This design was run with modified .lib files in place of the original ASAP7 PDK's. Gate delays, capacitances and power were changed (see the excerpt below), so these are not the results of the original ASAP7. The PDK's .lef, .gds and wire RC files are unchanged.

### src/rtl/vending_machine_param.sv
// ----------------------------------------------------------------------------
// vending_machine_param
// Credit-based vending controller. Coins of any value arrive through a
// valid/ready port and add to a credit register. Once credit reaches PRICE,
// the controller holds a vend request to the dispenser until the dispenser
// acknowledges. Change, or a refund on cancel, is then paid out one credit
// unit per cycle. Completed sales are counted with a saturating counter.
//
// Ports
//   clk          rising-edge clock
//   reset_n      asynchronous active-low reset
//   coin_valid   coin present on coin_val
//   coin_val     coin value in credit units (0 = ignored)
//   coin_ready   controller can take a coin this cycle (combinational)
//   cancel       refund request for the current credit
//   choco_out    vend request, held until vend_ack
//   vend_ack     dispenser released the item
//   chng_out     one pulse per returned credit unit
//   coin_reject  one-cycle pulse: offered coin would overflow credit
//   credit       current credit
//   sales        completed vends, saturating
// ----------------------------------------------------------------------------
module vending_machine_param #(
   parameter int unsigned PRICE      = 3,
   parameter int unsigned VAL_W      = 4,
   parameter int unsigned CRED_W     = 5,
   parameter int unsigned MAX_CREDIT = 15,
   parameter int unsigned CNT_W      = 8
) (
   input  logic              clk,
   input  logic              reset_n,
   input  logic              coin_valid,
   input  logic [VAL_W-1:0]  coin_val,
   output logic              coin_ready,
   input  logic              cancel,
   output logic              choco_out,
   input  logic              vend_ack,
   output logic              chng_out,
   output logic              coin_reject,
   output logic [CRED_W-1:0] credit,
   output logic [CNT_W-1:0]  sales
);

   // Sum width holds the larger operand plus a carry, so it never wraps.
   localparam int unsigned SUM_W = ((CRED_W > VAL_W) ? CRED_W : VAL_W) + 1;

   typedef enum logic [1:0] {
      S_IDLE    = 2'd0,
      S_COLLECT = 2'd1,
      S_VEND    = 2'd2,
      S_CHANGE  = 2'd3
   } state_t;

   state_t              r_state;
   logic [CRED_W-1:0]   r_credit;
   logic [CNT_W-1:0]    r_sales;
   logic                r_reject;

   logic [SUM_W-1:0]    w_sum;
   logic                w_accept;
   logic                w_ovf;
   logic                w_reach;
   logic [CRED_W-1:0]   w_new;
   logic [CRED_W-1:0]   w_left;

   // Coin handshake and credit arithmetic
   assign coin_ready = ((r_state == S_IDLE) || (r_state == S_COLLECT)) && !cancel;
   assign w_accept   = coin_valid && coin_ready && (coin_val != '0);
   assign w_sum      = SUM_W'(r_credit) + SUM_W'(coin_val);
   assign w_ovf      = w_sum > SUM_W'(MAX_CREDIT);
   assign w_reach    = w_sum >= SUM_W'(PRICE);
   assign w_new      = CRED_W'(w_sum);
   // Credit is at least PRICE whenever VEND is entered.
   assign w_left     = r_credit - CRED_W'(PRICE);

   // State, credit, sales and reject pulse
   always_ff @(posedge clk or negedge reset_n) begin
      if (!reset_n) begin
         r_state  <= S_IDLE;
         r_credit <= '0;
         r_sales  <= '0;
         r_reject <= 1'b0;
      end else begin
         r_reject <= 1'b0;
         case (r_state)
            S_IDLE: begin
               if (w_accept) begin
                  if (w_ovf) begin
                     r_reject <= 1'b1;
                  end else begin
                     r_credit <= w_new;
                     r_state  <= w_reach ? S_VEND : S_COLLECT;
                  end
               end
            end
            S_COLLECT: begin
               // Cancel deasserts coin_ready, so it always beats a coin.
               if (cancel) begin
                  r_state <= S_CHANGE;
               end else if (w_accept) begin
                  if (w_ovf) begin
                     r_reject <= 1'b1;
                  end else begin
                     r_credit <= w_new;
                     if (w_reach) r_state <= S_VEND;
                  end
               end
            end
            S_VEND: begin
               if (vend_ack) begin
                  r_credit <= w_left;
                  if (r_sales != '1) r_sales <= r_sales + CNT_W'(1);
                  r_state  <= (w_left != '0) ? S_CHANGE : S_IDLE;
               end
            end
            S_CHANGE: begin
               // The pulse that takes credit from 1 to 0 is the last one.
               if (r_credit <= CRED_W'(1)) begin
                  r_credit <= '0;
                  r_state  <= S_IDLE;
               end else begin
                  r_credit <= r_credit - CRED_W'(1);
               end
            end
            default: begin
               r_credit <= '0;
               r_state  <= S_IDLE;
            end
         endcase
      end
   end

   // Outputs decoded from registers only
   assign choco_out   = (r_state == S_VEND);
   assign chng_out    = (r_state == S_CHANGE);
   assign coin_reject = r_reject;
   assign credit      = r_credit;
   assign sales       = r_sales;

endmodule

### config.mk
export PLATFORM = asap7
export DESIGN_NAME = vending_machine_param
export DESIGN_NICKNAME = d
export VERILOG_FILES = /design/src/rtl/vending_machine_param.sv
export SDC_FILE = /design/constraint.sdc
export NUM_CORES = 1
export LEC_CHECK = 0
export BC_NLDM_LIB_FILES = /design/modified/asap7sc7p5t_AO_RVT_FF_nldm_211120.lib /design/modified/asap7sc7p5t_INVBUF_RVT_FF_nldm_220122.lib /design/modified/asap7sc7p5t_OA_RVT_FF_nldm_211120.lib /design/modified/asap7sc7p5t_SIMPLE_RVT_FF_nldm_211120.lib /design/modified/asap7sc7p5t_SEQ_RVT_FF_nldm_220123.lib
export BUFFER_PORTS_ARGS = -buffer_cell BUFx2_ASAP7_75t_R
export CORE_UTILIZATION = 48
export CORNER = BC
export DETAILED_ROUTE_END_ITERATION = 10
export GPL_TIMING_DRIVEN = 0
export PLACE_DENSITY = 0.7
export SLEW_MARGIN = 20
export SYNTH_ARGS = -nofsm -noshare
export SYNTH_HDL_FRONTEND = slang
export SYNTH_SLANG_ARGS = --single-unit
### constraint.sdc
# times in ps, capacitances in fF
create_clock -name clk -period 490 [get_ports clk]
set_clock_uncertainty 15 [all_clocks]
set_input_delay 73.5 -clock clk [delete_from_list [all_inputs] [get_ports clk]]
set_output_delay 73.5 -clock clk [all_outputs]
set_load 1 [all_outputs]
### asap7_excerpts/config.mk
# From asap7/config.mk (excerpt)
# A value set with ?= is a default, which the design's own settings replace.
export DONT_USE_CELLS          = *x1p*_ASAP7* *xp*_ASAP7*
export DONT_USE_CELLS          += SDF* ICG*
export MIN_ROUTING_LAYER       ?= M2
export MIN_CLK_ROUTING_LAYER   ?= M4
export MAX_ROUTING_LAYER       ?= M7
### asap7_excerpts/tech.lef
# From asap7/lef/asap7_tech_1x_201209.lef (excerpt)
LAYER M2
  TYPE ROUTING ;
  DIRECTION HORIZONTAL ;
  WIDTH 0.018 ;
  PITCH 0.045 0.036 ;
END M2
LAYER M3
  TYPE ROUTING ;
  DIRECTION VERTICAL ;
  PITCH 0.036 ;
  WIDTH 0.018 ;
END M3
LAYER M4
  TYPE ROUTING ;
  DIRECTION HORIZONTAL ;
  PITCH 0.048 ;
  WIDTH 0.024 ;
END M4
LAYER M5
  TYPE ROUTING ;
  DIRECTION VERTICAL ;
  PITCH 0.048 ;
  WIDTH 0.024 ;
END M5
LAYER M6
  TYPE ROUTING ;
  DIRECTION HORIZONTAL ;
  PITCH 0.064 ;
  WIDTH 0.032 ;
END M6
LAYER M7
  TYPE ROUTING ;
  DIRECTION VERTICAL ;
  PITCH 0.064 ;
  WIDTH 0.032 ;
  TYPE ROUTING ;
  DIRECTION VERTICAL ;
END M7
# From asap7/lef/asap7sc7p5t_28_R_1x_220121a.lef (excerpt)
SITE asap7sc7p5t
  CLASS CORE ;
  SIZE 0.054 BY 0.270 ;
END asap7sc7p5t
### asap7_excerpts/setRC.tcl
# From asap7/setRC.tcl (excerpt)
# kohm/um and fF/um, for estimates until the routed wires are extracted.
set_layer_rc -layer M2 -resistance 4.62311E-02 -capacitance 1.84542E-01
set_layer_rc -layer M3 -resistance 3.63251E-02 -capacitance 1.53955E-01
set_layer_rc -layer M4 -resistance 2.03083E-02 -capacitance 1.89434E-01
set_layer_rc -layer M5 -resistance 1.93005E-02 -capacitance 1.71593E-01
set_layer_rc -layer M6 -resistance 1.18619E-02 -capacitance 1.76146E-01
set_layer_rc -layer M7 -resistance 1.25311E-02 -capacitance 1.47030E-01
set_wire_rc -signal -resistance 3.23151E-02 -capacitance 1.73323E-01
set_wire_rc -clock -resistance 5.13971E-02 -capacitance 1.44549E-01
### asap7_excerpts/modified/cells.lib
/* modified .lib (not the original values) */
/* An excerpt, not the whole library; the values are the modified ones that the flow read. Cells:
   for some kinds of gate, the type with the most total area after synthesis of the first run. It
   also covers part of the worst setup path after synthesis of the first run. Delay tables are given
   for some arcs of that path, cut to the rows and columns near its slews and loads. Where several
   tables fit an arc's edges, the slowest sets its delay; tables that set no delay on this path are
   left out. The other tables are samples, cut to their first index points. Units and nominal
   conditions, the same in each file, are given once. Everything else is left out. */
/* /design/modified/asap7sc7p5t_AO_RVT_FF_nldm_211120.lib (modified) */
library (asap7sc7p5t_AO_RVT_FF_nldm_211120) {
  delay_model : table_lookup;
  capacitive_load_unit (1,ff);
  leakage_power_unit : "1pW";
  time_unit : "1ps";
  voltage_unit : "1V";
  nom_voltage : 0.77;
  lu_table_template (delay_template_7x7_x1) {
    variable_1 : input_net_transition;
    variable_2 : total_output_net_capacitance;
  }
  cell (AO21x1_ASAP7_75t_R) {
    area : 0.08748;
    leakage_power () {
      value : 50.8494;
    }
    pin (Y) {
      direction : output;
      function : "(A1 * A2) + (B)";
    }
    pin (A1) {
      direction : input;
      capacitance : 0.675809;
    }
    pin (A2) {
      direction : input;
      capacitance : 0.691249;
    }
    pin (B) {
      direction : input;
      capacitance : 0.691565;
    }
  }
  cell (AO221x1_ASAP7_75t_R) {
    area : 0.1458;
    pin (Y) {
      direction : output;
      function : "(A1 * A2) + (B1 * B2) + (C)";
      timing () {
        related_pin : "C";
        timing_sense : positive_unate;
        timing_type : combinational;
        when : "(A1 * !A2 * B1 * !B2)";
        cell_fall (delay_template_7x7_x1) {
          index_1 ("20, 40, 80");
          index_2 ("0.72, 1.44, 2.88");
          values ( \
            "31.6759, 35.0139, 40.5644", \
            "36.6724, 40.0793, 45.7536", \
            "44.2088, 47.7799, 53.5817" \
          );
        }
      }
    }
    pin (A1) {
      direction : input;
      capacitance : 0.571594;
    }
    pin (A2) {
      direction : input;
      capacitance : 0.534331;
    }
    pin (B1) {
      direction : input;
      capacitance : 0.621774;
    }
    pin (B2) {
      direction : input;
      capacitance : 0.585969;
    }
    pin (C) {
      direction : input;
      capacitance : 0.582509;
    }
  }
}
/* /design/modified/asap7sc7p5t_INVBUF_RVT_FF_nldm_220122.lib (modified) */
library (asap7sc7p5t_INVBUF_RVT_FF_nldm_211120) {
  lu_table_template (delay_template_7x7_x1) {
    variable_1 : input_net_transition;
    variable_2 : total_output_net_capacitance;
  }
  power_lut_template (power_template_7x7_x1) {
    variable_1 : input_transition_time;
    variable_2 : total_output_net_capacitance;
  }
  cell (BUFx6f_ASAP7_75t_R) {
    area : 0.1458;
    leakage_power () {
      value : 164.386;
    }
    pin (Y) {
      direction : output;
      function : "A";
    }
    pin (A) {
      direction : input;
      capacitance : 1.21318;
    }
  }
  cell (BUFx8_ASAP7_75t_R) {
    area : 0.17496;
    pin (Y) {
      direction : output;
      function : "A";
      timing () {
        related_pin : "A";
        timing_sense : positive_unate;
        timing_type : combinational;
        cell_fall (delay_template_7x7_x1) {
          index_1 ("20, 40, 80");
          index_2 ("5.76, 11.52, 23.04");
          values ( \
            "35.0738, 38.9953, 45.5017", \
            "44.2619, 48.2762, 54.8023", \
            "57.3142, 61.6186, 68.486" \
          );
        }
      }
    }
    pin (A) {
      direction : input;
      capacitance : 0.853765;
    }
  }
  cell (INVx1_ASAP7_75t_R) {
    area : 0.04374;
    leakage_power () {
      value : 19.2436;
    }
    pin (Y) {
      direction : output;
      function : "!A";
      internal_power () {
        related_pin : "A";
        rise_power (power_template_7x7_x1) {
          index_1 ("5, 10, 20");
          index_2 ("0.72, 1.44, 2.88");
          values ( \
            "0.216998, 0.223488, 0.228813", \
            "0.208932, 0.212838, 0.216791", \
            "0.21175, 0.213276, 0.214549" \
          );
        }
      }
    }
    pin (A) {
      direction : input;
      capacitance : 0.50595;
    }
  }
  cell (INVx2_ASAP7_75t_R) {
    area : 0.05832;
    pin (Y) {
      direction : output;
      function : "!A";
      timing () {
        related_pin : "A";
        timing_sense : negative_unate;
        timing_type : combinational;
        cell_rise (delay_template_7x7_x1) {
          index_1 ("10, 20");
          index_2 ("1.44, 2.88, 5.76");
          values ( \
            "5.71248, 7.76164, 11.2207", \
            "7.51564, 10.2492, 14.4134" \
          );
        }
      }
    }
    pin (A) {
      direction : input;
      capacitance : 0.977133;
    }
  }
}
/* /design/modified/asap7sc7p5t_OA_RVT_FF_nldm_211120.lib (modified) */
library (asap7sc7p5t_OA_RVT_FF_nldm_211120) {
  lu_table_template (delay_template_7x7_x1) {
    variable_1 : input_net_transition;
    variable_2 : total_output_net_capacitance;
  }
  cell (OA21x2_ASAP7_75t_R) {
    area : 0.10206;
    leakage_power () {
      value : 62.7483;
    }
    pin (Y) {
      direction : output;
      function : "(A1 * B) + (A2 * B)";
    }
    pin (A1) {
      direction : input;
      capacitance : 0.575072;
    }
    pin (A2) {
      direction : input;
      capacitance : 0.603096;
    }
    pin (B) {
      direction : input;
      capacitance : 0.591779;
    }
  }
  cell (OAI22x1_ASAP7_75t_R) {
    area : 0.1458;
    pin (Y) {
      direction : output;
      function : "(!A1 * !A2) + (!B1 * !B2)";
      timing () {
        related_pin : "B1";
        timing_sense : negative_unate;
        timing_type : combinational;
        when : "(A1 * A2 * !B2)";
        cell_rise (delay_template_7x7_x1) {
          index_1 ("10, 20");
          index_2 ("2.88, 5.76");
          values ( \
            "15.0676, 22.0333", \
            "17.2721, 24.3469" \
          );
        }
      }
    }
    pin (A1) {
      direction : input;
      capacitance : 1.11381;
    }
    pin (A2) {
      direction : input;
      capacitance : 1.24173;
    }
    pin (B1) {
      direction : input;
      capacitance : 1.02708;
    }
    pin (B2) {
      direction : input;
      capacitance : 1.16181;
    }
  }
}
/* /design/modified/asap7sc7p5t_SIMPLE_RVT_FF_nldm_211120.lib (modified) */
library (asap7sc7p5t_SIMPLE_RVT_FF_nldm_250407) {
  lu_table_template (delay_template_7x7) {
    variable_1 : input_net_transition;
    variable_2 : total_output_net_capacitance;
  }
  power_lut_template (power_template_7x7) {
    variable_1 : input_transition_time;
    variable_2 : total_output_net_capacitance;
  }
  cell (AND2x2_ASAP7_75t_R) {
    area : 0.08748;
    cell_leakage_power : 65.8004;
    leakage_power () {
      value : 65.8004;
    }
    pin (Y) {
      direction : output;
      function : "(A * B)";
    }
    pin (A) {
      direction : input;
      capacitance : 0.486353;
    }
    pin (B) {
      direction : input;
      capacitance : 0.496229;
    }
  }
  cell (AND5x1_ASAP7_75t_R) {
    area : 0.11664;
    pin (Y) {
      direction : output;
      function : "(A * B * C * D * E)";
      timing () {
        related_pin : "C";
        timing_sense : positive_unate;
        timing_type : combinational;
        cell_fall (delay_template_7x7) {
          index_1 ("5, 10, 20");
          index_2 ("5.76, 11.52");
          values ( \
            "26.5075, 39.4944", \
            "28.1718, 41.1662", \
            "31.378, 44.3856" \
          );
        }
      }
    }
    pin (A) {
      direction : input;
      capacitance : 0.486572;
    }
    pin (B) {
      direction : input;
      capacitance : 0.448094;
    }
    pin (C) {
      direction : input;
      capacitance : 0.446878;
    }
    pin (D) {
      direction : input;
      capacitance : 0.446601;
    }
    pin (E) {
      direction : input;
      capacitance : 0.481948;
    }
  }
  cell (FAx1_ASAP7_75t_R) {
    area : 0.20412;
    cell_leakage_power : 68.3521;
    leakage_power () {
      value : 68.3521;
    }
    pin (CON) {
      direction : output;
      function : "(!A * !B) + (!A * !CI) + (!B * !CI)";
      timing () {
        related_pin : "CI";
        timing_sense : negative_unate;
        timing_type : combinational;
        when : "(!A * B)";
        cell_rise (delay_template_7x7) {
          index_1 ("5, 10, 20, 40");
          index_2 ("2.88, 5.76");
          values ( \
            "37.143, 59.3965", \
            "39.3853, 61.7097", \
            "43.9627, 66.3686", \
            "53.4241, 75.8404" \
          );
        }
      }
    }
    pin (SN) {
      direction : output;
      function : "(A * B * !CI) + (A * !B * CI) + (!A * B * CI) + (!A * !B * !CI)";
    }
    pin (A) {
      direction : input;
      capacitance : 1.57333;
    }
    pin (B) {
      direction : input;
      capacitance : 1.72632;
    }
    pin (CI) {
      direction : input;
      capacitance : 1.27149;
    }
  }
  cell (NAND2x1_ASAP7_75t_R) {
    area : 0.08748;
    cell_leakage_power : 54.0369;
    leakage_power () {
      value : 54.0369;
    }
    pin (Y) {
      direction : output;
      function : "(!A) + (!B)";
      timing () {
        related_pin : "B";
        timing_sense : negative_unate;
        timing_type : combinational;
        cell_fall (delay_template_7x7) {
          index_1 ("10, 20");
          index_2 ("0.72, 1.44, 2.88");
          values ( \
            "6.40104, 8.28826, 11.3984", \
            "7.75226, 10.2574, 14.2385" \
          );
        }
      }
    }
    pin (A) {
      direction : input;
      capacitance : 0.981872;
    }
    pin (B) {
      direction : input;
      capacitance : 0.9833;
    }
  }
  cell (NOR2x1_ASAP7_75t_R) {
    area : 0.08748;
    cell_leakage_power : 26.1476;
    leakage_power () {
      value : 26.1476;
    }
    pin (Y) {
      direction : output;
      function : "(!A * !B)";
    }
    pin (A) {
      direction : input;
      capacitance : 0.860658;
    }
    pin (B) {
      direction : input;
      capacitance : 0.87231;
    }
  }
  cell (NOR2x2_ASAP7_75t_R) {
    area : 0.1458;
    pin (Y) {
      direction : output;
      function : "(!A * !B)";
      timing () {
        related_pin : "B";
        timing_sense : negative_unate;
        timing_type : combinational;
        cell_fall (delay_template_7x7) {
          index_1 ("80, 160");
          index_2 ("1.44, 2.88, 5.76");
          values ( \
            "23.4887, 30.8205, 42.6777", \
            "30.2534, 39.9043, 55.3354" \
          );
        }
      }
    }
    pin (A) {
      direction : input;
      capacitance : 1.66556;
    }
    pin (B) {
      direction : input;
      capacitance : 1.759;
    }
  }
  cell (OR3x1_ASAP7_75t_R) {
    area : 0.08748;
    cell_leakage_power : 36.4034;
    leakage_power () {
      value : 36.4034;
    }
    pin (Y) {
      direction : output;
      function : "(A) + (B) + (C)";
      timing () {
        related_pin : "A";
        timing_sense : positive_unate;
        timing_type : combinational;
        cell_rise (delay_template_7x7) {
          index_1 ("5, 10");
          index_2 ("0.72, 1.44, 2.88");
          values ( \
            "8.88712, 10.7388, 14.2096", \
            "10.1391, 11.9931, 15.4705" \
          );
        }
      }
    }
    pin (A) {
      direction : input;
      capacitance : 0.490271;
    }
    pin (B) {
      direction : input;
      capacitance : 0.45989;
    }
    pin (C) {
      direction : input;
      capacitance : 0.484701;
    }
  }
  cell (TIEHIx1_ASAP7_75t_R) {
    area : 0.04374;
    cell_leakage_power : 0.588095;
    leakage_power () {
      value : 0.588095;
    }
    pin (H) {
      direction : output;
      function : "1";
    }
  }
  cell (XNOR2x2_ASAP7_75t_R) {
    area : 0.16038;
    cell_leakage_power : 94.1626;
    leakage_power () {
      value : 94.1626;
    }
    pin (Y) {
      direction : output;
      function : "(A * B) + (!A * !B)";
      timing () {
        related_pin : "A";
        timing_sense : non_unate;
        timing_type : combinational;
        cell_rise (delay_template_7x7) {
          index_1 ("5, 10");
          index_2 ("1.44, 2.88, 5.76");
          values ( \
            "21.3574, 23.6928, 27.8857", \
            "22.5474, 24.8884, 29.0771" \
          );
        }
      }
      internal_power () {
        related_pin : "B";
        rise_power (power_template_7x7) {
          index_1 ("5, 10, 20");
          index_2 ("1.44, 2.88, 5.76");
          values ( \
            "1.34532, 1.36655, 1.38457", \
            "1.33247, 1.35243, 1.37155", \
            "1.32468, 1.34504, 1.36434" \
          );
        }
      }
    }
    pin (A) {
      direction : input;
      capacitance : 1.14717;
    }
    pin (B) {
      direction : input;
      capacitance : 1.0752;
    }
  }
}
/* /design/modified/asap7sc7p5t_SEQ_RVT_FF_nldm_220123.lib (modified) */
library (asap7sc7p5t_SEQ_RVT_FF_nldm_220123) {
  lu_table_template (delay_template_7x7) {
    variable_1 : input_net_transition;
    variable_2 : total_output_net_capacitance;
  }
  power_lut_template (passive_power_template_7x1) {
    variable_1 : input_transition_time;
  }
  cell (DFFASRHQNx1_ASAP7_75t_R) {
    area : 0.37908;
    leakage_power () {
      value : 68.6416;
    }
    pin (QN) {
      direction : output;
      function : "IQN";
      timing () {
        related_pin : "CLK";
        timing_sense : non_unate;
        timing_type : rising_edge;
        cell_fall (delay_template_7x7) {
          index_1 ("5, 10");
          index_2 ("2.88, 5.76");
          values ( \
            "51.4323, 62.0289", \
            "53.124, 63.7174" \
          );
        }
      }
    }
    pin (CLK) {
      direction : input;
      capacitance : 0.417616;
      internal_power () {
        when : "(!D * !RESETN * !SETN * !QN)";
        rise_power (passive_power_template_7x1) {
          index_1 ("5, 10");
          values ( \
            "0.31443, 0.30988" \
          );
        }
      }
    }
    pin (D) {
      direction : input;
      capacitance : 0.517446;
    }
    pin (RESETN) {
      direction : input;
      capacitance : 0.666414;
    }
    pin (SETN) {
      direction : input;
      capacitance : 0.966502;
    }
    ff (IQN,IQNN) {
      clear : "!SETN";
      clocked_on : "CLK";
      next_state : "!D";
      preset : "!RESETN";
    }
  }
}
Results with the modified .lib:
# --- Cells and area after synthesis of the first run, for the excerpt's cell types ---
synth_cell_usage:
  columns: ["cell", "n", "total_area_um2"]
  rows:
  - ["DFFASRHQNx1", 16, 6.065]
  - ["XNOR2x2", 9, 1.443]
  - ["INVx1", 19, 0.831]
  - ["OA21x2", 8, 0.816]
  - ["AO21x1", 6, 0.525]
  - ["NAND2x1", 6, 0.525]
  - ["OR3x1", 6, 0.525]
  - ["BUFx6f", 3, 0.437]
  - ["AND2x2", 4, 0.350]
  - ["NOR2x1", 4, 0.350]
  - ["NOR2x2", 2, 0.292]
  - ["OAI22x1", 2, 0.292]
  - ["AND5x1", 2, 0.233]
  - ["FAx1", 1, 0.204]
  - ["BUFx8", 1, 0.175]
  - ["INVx2", 3, 0.175]
  - ["AO221x1", 1, 0.146]
  - ["TIEHIx1", 1, 0.044]
  - ["other types (23)", 48, 6.109]
  - ["total", 142, 19.537]

# --- Worst setup path after synthesis of the first run, arc by arc ---
# Ideal clock, no wire load.
synth_path_start:
  path_kind: "register to register"
  launch_clock_arrival_ps: 0.0
synth_arcs:
  columns: ["cell", "pins", "edges", "input_slew_ps", "load_cap_fF", "cell_delay_ps", "out_arrival_ps"]
  rows:
  - ["DFFASRHQNx1", "CLK to QN", "rise to fall", 0.0, 2.91, 49.9, 49.9]
  - ["BUFx8", "A to Y", "fall to fall", 29.7, 7.52, 40.7, 90.6]
  - ["INVx2", "A to Y", "fall to rise", 16.8, 4.63, 11.9, 102.5]
  - ["NAND2x1", "B to Y", "rise to fall", 15.8, 1.27, 8.9, 111.4]
  - ["FAx1", "CI to CON", "fall to rise", 11.4, 3.82, 47.3, 158.6]
  - ["NOR2x2", "B to Y", "rise to fall", 88.6, 0.58, 19.7, 178.3]
  - ["AO221x1", "C to Y", "fall to fall", 25.8, 1.39, 36.2, 214.6]
  - ["AND5x1", "C to Y", "fall to fall", 15.9, 2.99, 23.8, 238.4]
  - ["OAI22x1", "B1 to Y", "fall to rise", 17.3, 4.73, 21.2, 259.6]
  - ["NOR3x1", "B to Y", "rise to fall", 36.6, 0.58, 24.3, 283.9]
  - ["AO221x2", "C to Y", "fall to fall", 24.2, 0.52, 36.4, 320.3]
synth_capture:
  t_arrival_ps: 320.3
  required_time_ps: 468.1
  path_slack_ps: 147.8

Results with the modified .lib:
==> results of run 1 <==
[synthesized netlist by cell type]
library cell	n
OR2x2	5
OR4x2	1
NAND2x1	6
NOR3x1	1
AOI221x1	2
OAI22x1	2
BUFx3	1
XNOR2x2	9
OR3x1	6
AND2x2	4
INVx2	3
AND4x1	1
BUFx8	1
AOI21x1	4
BUFx6f	3
AO221x2	1
OR4x1	4
AO221x1	1
OA21x2	8
AO21x1	6
OA31x2	3
OA22x2	1
AO22x1	1
AND3x1	4
OA211x2	3
FAx1	1
NAND3x1	1
NOR2x2	2
OR5x1	1
TIEHIx1	1
AND5x1	2
AO21x2	1
XOR2x2	2
BUFx2	1
DFFASRHQNx1	16
AOI22x1	1
MAJx2	1
OAI21x1	7
NOR2x1	4
BUFx12f	1
INVx1	19
[sequential cells by signal, summed over array words and instances, names as in the netlist]
signal / cells
sales: 8
coin_reject: 1
r_state: 2
credit: 5
[power groups by stage]
stage / combinational, uW / sequential, uW / clock [uW]
after detailed placement: 361 / 95.0 / 0
after CTS: 362 / 93.4 / 26.4
final: 361 / 93.5 / 25.9
after global routing: 374 / 95.3 / 27.8
after global placement: 359 / 94.7 / 0
after floorplan: 306 / 91.6 / 0
[cell type report]
cell class	count	area, um^2	area share
Multi-Input combinational cell	96	11.4	0.484
Clock buffer	3	0.219	0.00931
Sequential cell	16	6.07	0.258
Buffer	7	1.04	0.0440
Tie cell	16	0.700	0.0298
Timing Repair Buffer	24	1.75	0.0744
Inverter	22	1.01	0.0428
Tap cell	46	1.34	0.0571
[worst max-delay path by stage]
stage               from   endpoint  slack [ps]  depth (start not counted)
6_report       credit[0]  credit[0]         124                         10
5_1_grt        credit[0]  credit[0]         110                         10
4_1_cts        credit[0]  credit[0]         123                         10
3_5_place_dp   credit[0]  credit[0]         125                         10
3_3_place_gp   credit[0]  credit[0]         126                         10
2_1_floorplan  credit[0]  credit[0]         148                         10
[worst reg2reg max path: stages, from the launching register on]
cell	delay [ps]
DFFASRHQNx1	60
BUFx8	45
INVx2	13
NAND2x1	10
FAx1	51
NOR2x2	21
AO221x1	38
AND5x1	26
OAI22x1	24
NOR3x1	26
AO221x2	37
[per-layer routing]
metal / up-vias / part of all wire / GRT usage
M7: - / 0 / 0
M6: 0 / 0 / 0
M5: 0 / 0.046 / 0.0246
M4: 18 / 0.11 / 0.0216
M3: 81 / 0.48 / 0.130
M2: 784 / 0.36 / 0.145
M1: 556 / - / -
[metrics by stage]
stage / instances / hold WS [ps] / area (um^2)
CTS: 230 / 19.5 / 23.5
finish: 230 / 18.9 / 23.5
floorplan: 157 / 27.1 / 20.2
global placement: 227 / 28.8 / 23.3
global route: 230 / 19.0 / 23.5
detailed placement: 227 / 29.0 / 23.3
[cells by family after synthesis]
family	after synthesis	share of synthesized area
flops	16	0.310
buf+inv	29	0.104
compound gates	41	0.264
xor+xnor	11	0.0903
fa+ha+maj	2	0.0172
simple gates	42	0.211
other cells	1	0.00224
==> impl_metrics.py, run 1 <==
metrics = {
    "pwr": {
        "powerDensity_mw_per_mm2": 20400,
        "p_sw_uw": 168,
        "seq_power_share": 0.195,
        "power.share.clock": 0.054,
        "leakage_uw": 0.00701,
        "power_uw": 480,
        "ir_drop_uv": 5350,
        "p_comb_frac": 0.751,
        "swShare": 0.349,
        "p_int_uw": 313,
    },
    "drt": {
        "vias": 1439,
        "drtPass1Iterations": 2,
        "wl_per_cell_um": 1.52,
        "vias_per_cell": 6.26,
        "ant_nets": 0,
        "detail_route.iter0.violations": 30,
        "m2_length_um": 126,
        "wl_m3_um": 168,
        "wl_um": 349,
        "wl_m4_um": 37,
        "drc": 0,
    },
    "global_route": {
        "grt_start_max_net_pins": 17,
        "grt_usage": 0.0653,
        "overflow": 0,
        "grt_pass1_wl_um": 587,
        "grt_pass1_vias": 1365,
    },
    "setup_path": {
        "arrival_ps": 397,
        "r2r_cells": 10,
        "slowest_delay_ps": 60,
        "cpLargestDelayFamily": "compound AO/OA/AOI/OAI gates",
        "crit_buf_inv": 2,
        "path_cells": "BUFx8 > INVx2 > NAND2x1 > FAx1 > NOR2x2 > AO221x1 > AND5x1 > OAI22x1 > NOR3x1 > AO221x2",
        "worstReg2RegEnd": "credit[0]",
        "end_kind": "register",
        "worst_ep_required_time_ps": 521,
        "critPathMaxFanout": 10,
        "crit_path_start_kind": "register",
        "slowest_stage": "DFFASRHQNx1",
        "worst-setup-path-type": "reg2reg",
        "rrSetupSlack_ps": 124,
        "reg2reg_from": "credit[0]",
    },
    "finish": {
        "final_cell_mix": "BUFx2 (28), INVx1 (19), DFFASRHQNx1 (16), TIEHIx1 (16), XNOR2x2 (9)",
        "area_delta_synth_final_pct": 20.3,
        "n_fill_cell": 217,
        "final_common_cell": "BUFx2",
        "final_util": 0.599,
        "fin_nets": 196,
        "drive_gt1_frac": 0.424,
        "antenna_cells": 0,
    },
    "clock_network": {
        "cts_tree": "built",
        "post-cts-setup-buffer-count": 0,
        "cts_resized": 0,
        "hold_buffers": 0,
        "cts_htree_levels": 1,
        "cts_sinks": 16,
        "root_buffer": "BUFx2",
        "clk_latency_ps": 47,
        "clk_pin_slew_ps": 25,
        "cts_buffers": 3,
        "cts_buffer_depth": 2,
    },
    "logic_synthesis": {
        "syn_avg_cell_area_um2": 0.138,
        "yosysWarningCount": 1,
        "ys_types": 41,
        "ys_seq_elements": 16,
        "synth_area_um2": 19.5,
        "ys_seq_area_frac": 0.310,
        "synth_largest_area_cell": "DFFASRHQNx1",
        "synth_area_leaders": "DFFASRHQNx1 (31%), XNOR2x2 (7.4%), INVx1 (4.3%)",
        "netlist_instances": 142,
        "synth_top_area_frac": 0.310,
    },
    "sta": {
        "finalCritPeriodShare": 0.748,
        "setup_viol": 0,
        "drv_slew": 0,
        "fin_ws_ps": 124,
        "rsz0062_at_grt": "no",
        "hold_viol": 0,
        "max_slew.worst_pin.slew_ps": 96.5,
        "relSlewSlack": 0.698,
        "setup-tns-final_ps": 0,
        "layout_min_cycle_time_ps": 366,
        "max_freq_mhz": 2730,
    },
    "run_status": {
        "status": "complete, no violations",
    },
    "place": {
        "io_buffer_count": 24,
        "place_congestion": 0.501,
        "dp_slack_ps": 125,
        "dp_hpwl_um": 291,
    },
    "floorplanning": {
        "dieHeight_um": 8.38,
        "coreArea_um2": 39.2,
        "io_pins": 26,
        "fp.dieW_um": 8.38,
        "num_rows": 23,
        "design.die.area_um2": 70.2,
        "initial_utilization": 0.498,
    },
    "job": {
        "drv_cap": 0,
    },
    "min_path": {
        "hold_class": "in2async",
    },
}
No activity file was read; power rests on OpenSTA's default activity.
==> run 2, diff against run 1 <==
clock period = 360 ps   (was 490 ps; I/O delays follow)
Results with the modified .lib:
==> impl_metrics.py, run 2 (same netlist as run 1, synthesis figures left out) <==
metrics = {
    "setup_path": {
        "cpLargestDelayFamily": "buffers and inverters",
        "crit_top_cell": "XNOR2x2",
        "r2r_cells": 11,
        "path_cells": "BUFx10 > INVx2 > NAND2x1 > FAx1 > BUFx3 > XNOR2x2 > XNOR2x2 > OAI21x1 > OR5x1 > OA211x2 > AOI21x1",
        "arrival_ps": 364,
        "critPathMaxFanout": 5,
        "worst_ep_required_time_ps": 378,
        "end_kind": "register",
        "crit_buf_inv": 3,
        "worst-setup-path-type": "reg2reg",
        "cp.depth": 11,
        "slowest_stage": "DFFASRHQNx1",
        "slowest_delay_ps": 54,
        "crit_path_start_kind": "register",
    },
    "clock_network": {
        "clk_latency_ps": 47,
        "cts_tree": "built",
        "cts_sinks": 16,
        "cts_buffers": 3,
        "root_buffer": "BUFx2",
        "cts_htree_levels": 1,
        "cts_buffer_depth": 2,
        "clk_pin_slew_ps": 25,
    },
    "floorplanning": {
        "initial_utilization": 0.498,
        "num_rows": 23,
        "fp.dieW_um": 8.38,
        "io_pins": 26,
        "design.die.area_um2": 70.2,
        "coreArea_um2": 39.2,
        "dieHeight_um": 8.38,
    },
    "global_route": {
        "grt_usage": 0.0659,
        "grt_pass1_vias": 1373,
        "overflow": 0,
        "grt_start_max_net_pins": 17,
        "grt_pass1_wl_um": 591,
    },
    "place": {
        "dp_hpwl_um": 291,
        "dp_slack_ps": -4.68,
        "place_congestion": 0.501,
        "io_buffer_count": 24,
    },
    "min_path": {
        "hold_path_depth": 2,
        "hold_class": "in2reg",
    },
    "drt": {
        "wl_um": 358,
        "ant_nets": 0,
        "drtPass1Iterations": 2,
        "vias_per_cell": 6.24,
        "drc": 0,
        "vias": 1461,
        "detail_route.iter0.violations": 35,
        "wl_per_cell_um": 1.53,
    },
    "finish": {
        "n_fill_cell": 216,
        "area_delta_synth_final_pct": 22.2,
        "largest_reg_flops": 8,
        "final_common_cell": "BUFx2",
        "antenna_cells": 0,
        "drive_gt1_frac": 0.436,
        "fin_nets": 200,
        "final_cell_mix": "BUFx2 (29), INVx1 (19), DFFASRHQNx1 (16), TIEHIx1 (16), XNOR2x2 (9)",
    },
    "job": {
        "drv_cap": 0,
    },
    "pwr": {
        "p_sw_uw": 231,
        "powerDensity_mw_per_mm2": 28200,
        "power.share.clock": 0.052,
        "seq_power_share": 0.188,
        "p_int_uw": 441,
        "p_comb_frac": 0.760,
        "power_uw": 672,
        "swShare": 0.344,
        "ir_drop_uv": 7550,
        "leakage_uw": 0.00720,
    },
    "sta": {
        "rsz0062_at_grt": "no",
        "setup_viol": 0,
        "fin_ws_ps": 13.8,
        "max_freq_mhz": 2890,
        "finalCritPeriodShare": 0.962,
        "relSlewSlack": 0.718,
        "drv_slew": 0,
        "hold_viol": 0,
        "max_slew.worst_pin.slew_ps": 90.3,
        "layout_min_cycle_time_ps": 346,
        "setup-tns-final_ps": 0,
    },
    "run_status": {
        "status": "complete, no violations",
    },
}
run 2: layout make-up:
class | count | area, um^2 | share of cell area
multi-input cells | 96 | 11.4 | 0.477
flip-flops and latches | 16 | 6.07 | 0.254
repair buffers | 28 | 2.08 | 0.0874
well taps | 46 | 1.34 | 0.0562
plain buffers | 7 | 1.06 | 0.0446
inverters | 22 | 1.01 | 0.0422
tie cells | 16 | 0.700 | 0.0293
clock buffers | 3 | 0.219 | 0.00916
run 2: through the flow:
step	hold WS, ps	instances	area [um^2]	utilization
floorplan	20.4	157	20.2	-
global placement	28.8	227	23.3	0.593
detailed placement	29.0	227	23.3	0.593
CTS	4.49	232	23.7	0.603
global route	2.83	234	23.9	0.608
finish	4.95	234	23.9	0.608
run 2: worst paths after layout:
kind / end / startpoint / slack, ps
max in group asynchronous: r_state[0] / reset_n / 297
max reg2reg: r_state[0] / credit[0] / 14
max: r_state[0] / credit[0] / 14
min: coin_reject / coin_valid / 5
min in group asynchronous: sales[0] / reset_n / 18
min reg2reg: sales[7] / sales[7] / 29
run 2: per-layer routing:
| layer | track usage | vias to the layer above | wire length (um) |
|---|---|---|---|
| M7 | 0 | - | 0 |
| M6 | 0 | 0 | 0 |
| M5 | 0.0246 | 0 | 17 |
| M4 | 0.0210 | 18 | 41 |
| M3 | 0.130 | 91 | 170 |
| M2 | 0.148 | 788 | 129 |
| M1 | - | 564 | - |
run 2: power groups by stage:
| stage | Sequential, uW | Combinational, uW | Clock [uW] |
|---|---|---|---|
| final | 126 | 511 | 35.2 |
| after global routing | 129 | 528 | 37.9 |
| after CTS | 126 | 500 | 35.9 |
| after detailed placement | 129 | 491 | 0 |
| after global placement | 129 | 489 | 0 |
| after floorplan | 125 | 416 | 0 |
run 2: worst register-to-register path, stage delays in order (launching register included):
cell,delay [ps]
DFFASRHQNx1,54
BUFx10,32
INVx2,10
NAND2x1,9
FAx1,48
BUFx3,37
XNOR2x2,26
XNOR2x2,23
OAI21x1,10
OR5x1,33
OA211x2,24
AOI21x1,10
run 2: what timing repair did:
| action | in CTS | in global routing |
|---|---|---|
| gates resized for setup | 0 | 1 |
| hold buffers | 1 | 0 |
| hold endpoints to repair | 1 | 0 |
| pin swaps | 1 | 1 |
| endpoints found under the setup margin | 1 | 1 |
| setup buffers | 1 | 2 |
==> run 3, diff against run 2 <==
--- a/config.mk
+++ b/config.mk
@@ -9,3 +9,3 @@
 export BUFFER_PORTS_ARGS = -buffer_cell BUFx2_ASAP7_75t_R
-export CORE_UTILIZATION = 48
+export CORE_UTILIZATION = 45
 export CORNER = BC
@@ -13,3 +13,3 @@
 export GPL_TIMING_DRIVEN = 0
-export PLACE_DENSITY = 0.7
+export PLACE_DENSITY = 0.67
 export SLEW_MARGIN = 20
==> constraint.sdc (replaced) <==
# times in ps, capacitances in fF
create_clock -name clk -period 360 [get_ports clk]
set_clock_uncertainty 15 [all_clocks]
set_input_delay 0 -clock clk [delete_from_list [all_inputs] [get_ports clk]]
set_output_delay 0 -clock clk [all_outputs]
set_load 1 [all_outputs]
Results with the modified .lib:
==> impl_metrics.py, run 3 (same netlist as run 1, synthesis figures left out) <==
metrics = {
    "run_status": {
        "status": "complete, no violations",
    },
    "setup_path": {
        "crit_top_cell": "XNOR2x2",
        "worstReg2RegEnd": "r_state[0]",
        "reg2reg_from": "credit[0]",
        "path_cells": "BUFx10 > INVx3 > NAND2x1 > FAx1 > BUFx3 > XNOR2x2 > XNOR2x2 > OAI21x1 > OR5x1 > OA211x2 > AOI21x1",
        "r2r_cells": 11,
        "critPathMaxFanout": 10,
        "crit_buf_inv": 3,
        "arrival_ps": 367,
        "slowest_stage": "DFFASRHQNx1",
        "worst_ep_required_time_ps": 380,
        "end_kind": "register",
        "slowest_delay_ps": 55,
        "cpLargestDelayFamily": "buffers and inverters",
        "rrSetupSlack_ps": 13,
        "crit_path_start_kind": "register",
        "worst-setup-path-type": "reg2reg",
    },
    "clock_network": {
        "cts_tree": "built",
        "cts_sinks": 16,
        "cts_buffers": 3,
        "clk_latency_ps": 49,
        "clk_pin_slew_ps": 29,
        "cts_buffer_depth": 2,
        "root_buffer": "BUFx2",
        "cts_htree_levels": 1,
    },
    "min_path": {
        "holdPathEnd": "coin_reject",
        "hold_start": "cancel",
        "hold_class": "in2reg",
        "hold_path_depth": 6,
    },
    "global_route": {
        "grt_pass1_vias": 1477,
        "grt_start_max_net_pins": 17,
        "grt_pass1_wl_um": 651,
        "grt_usage": 0.0672,
        "overflow": 0,
    },
    "drt": {
        "m2_length_um": 148,
        "detail_route.iter0.violations": 85,
        "drc": 0,
        "wl_per_cell_um": 1.53,
        "ant_nets": 0,
        "wl_m3_um": 199,
        "wl_m4_um": 21,
        "wl_um": 385,
        "drtPass1Iterations": 2,
        "vias": 1529,
        "vias_per_cell": 6.07,
    },
    "finish": {
        "area_delta_synth_final_pct": 29.0,
        "antenna_cells": 0,
        "drive_gt1_frac": 0.480,
        "largest_reg_flops": 8,
        "final_common_cell": "BUFx2",
        "fin_nets": 215,
        "final_cell_mix": "BUFx2 (45), INVx1 (19), DFFASRHQNx1 (16), TIEHIx1 (16), XNOR2x2 (9)",
    },
    "pwr": {
        "powerDensity_mw_per_mm2": 27800,
        "ir_drop_uv": 4590,
        "power_uw": 700,
        "leakage_uw": 0.00773,
    },
    "sta": {
        "relSlewSlack": 0.725,
        "max_freq_mhz": 2880,
        "setup_viol": 0,
        "hold_viol": 0,
        "rsz0062_at_grt": "no",
        "fin_ws_ps": 13.1,
        "layout_min_cycle_time_ps": 347,
        "drv_slew": 0,
        "max_slew.worst_pin.slew_ps": 88.1,
        "finalCritPeriodShare": 0.964,
    },
    "place": {
        "io_buffer_count": 24,
        "dp_hpwl_um": 304,
        "place_congestion": 0.489,
        "dp_slack_ps": -5.66,
    },
    "job": {
        "drv_cap": 0,
    },
    "floorplanning": {
        "initial_utilization": 0.461,
        "io_pins": 26,
        "dieHeight_um": 8.59,
        "num_rows": 24,
        "coreArea_um2": 42.3,
        "fp.dieW_um": 8.59,
        "design.die.area_um2": 73.8,
    },
}
==> run 3: changes by cell type in the layout (fill, tap and decap cells not counted), sizes merged <==
cell  previous run  this run
BUF             38        54
==> run 3: worst reg2reg max path: cells and delay by family, from the launching register on <==
family / cells / stage delay [ps]
buffers and inverters: 3 / 84
AO/OA/AOI/OAI: 3 / 44
adder cells (fa/ha/maj): 1 / 47
AND/OR/NAND/NOR: 2 / 41
XOR/XNOR: 2 / 49
flip-flops: 1 / 55
==> run 3: metal layers <==
layer,share of wire,vias to the layer above,track usage
M4,0.055,19,0.0187
M6,0,0,0
M1,-,595,-
M5,0.042,0,0.0270
M7,0,-,0
M3,0.52,62,0.141
M2,0.38,853,0.138
==> run 3: how the worst max path moves through the flow <==
| stage | start | end | cells past startpoint |
|---|---|---|---|
| CTS | credit[0] | credit[0] | 10 |
| global route | credit[0] | r_state[0] | 11 |
| detailed placement | credit[0] | credit[0] | 10 |
| global placement | credit[0] | credit[0] | 10 |
| finish | credit[0] | r_state[0] | 11 |
| floorplan | credit[0] | credit[0] | 10 |
==> run 3: layout make-up <==
type                            instances  area, um^2
Tie cell                               16       0.700
Multi-Input combinational cell         96        11.4
Timing Repair Buffer                   43        3.16
Tap cell                               48        1.40
Clock buffer                            4       0.394
Inverter                               22        1.02
Buffer                                  7        1.06
Sequential cell                        16        6.07
Fill cell                             241        17.1
==> run 3: where the power goes <==
group	internal, uW	switching, uW	leakage [uW]
registers	97.8	28.5	0.000679
clock network	39.2	18.5	0.000178
logic	329	188	0.00687
==> run 3: repair_timing <==
item / 4_1_cts / 5_1_grt
endpoints found under the hold margin: 27 / 1
cloned: 0 / 0
gates resized for setup: 0 / 2
endpoints found under the setup margin: 1 / 1
pin swaps: 1 / 2
hold buffers: 16 / 1
setup buffers: 1 / 1
==> run 3: through the flow <==
step                hold WS (ps)  cell area, um^2   util  TNS [ps]  instances
CTS                       0.0545             25.0  0.590         0        250
detailed placement         -1.67             23.3  0.551     -5.66        229
global placement           -2.42             23.3  0.551     -2.34        229
global route               0.467             25.2  0.595         0        252
floorplan                  -33.6             20.2      -         0        157
finish                      3.16             25.2  0.595         0        252
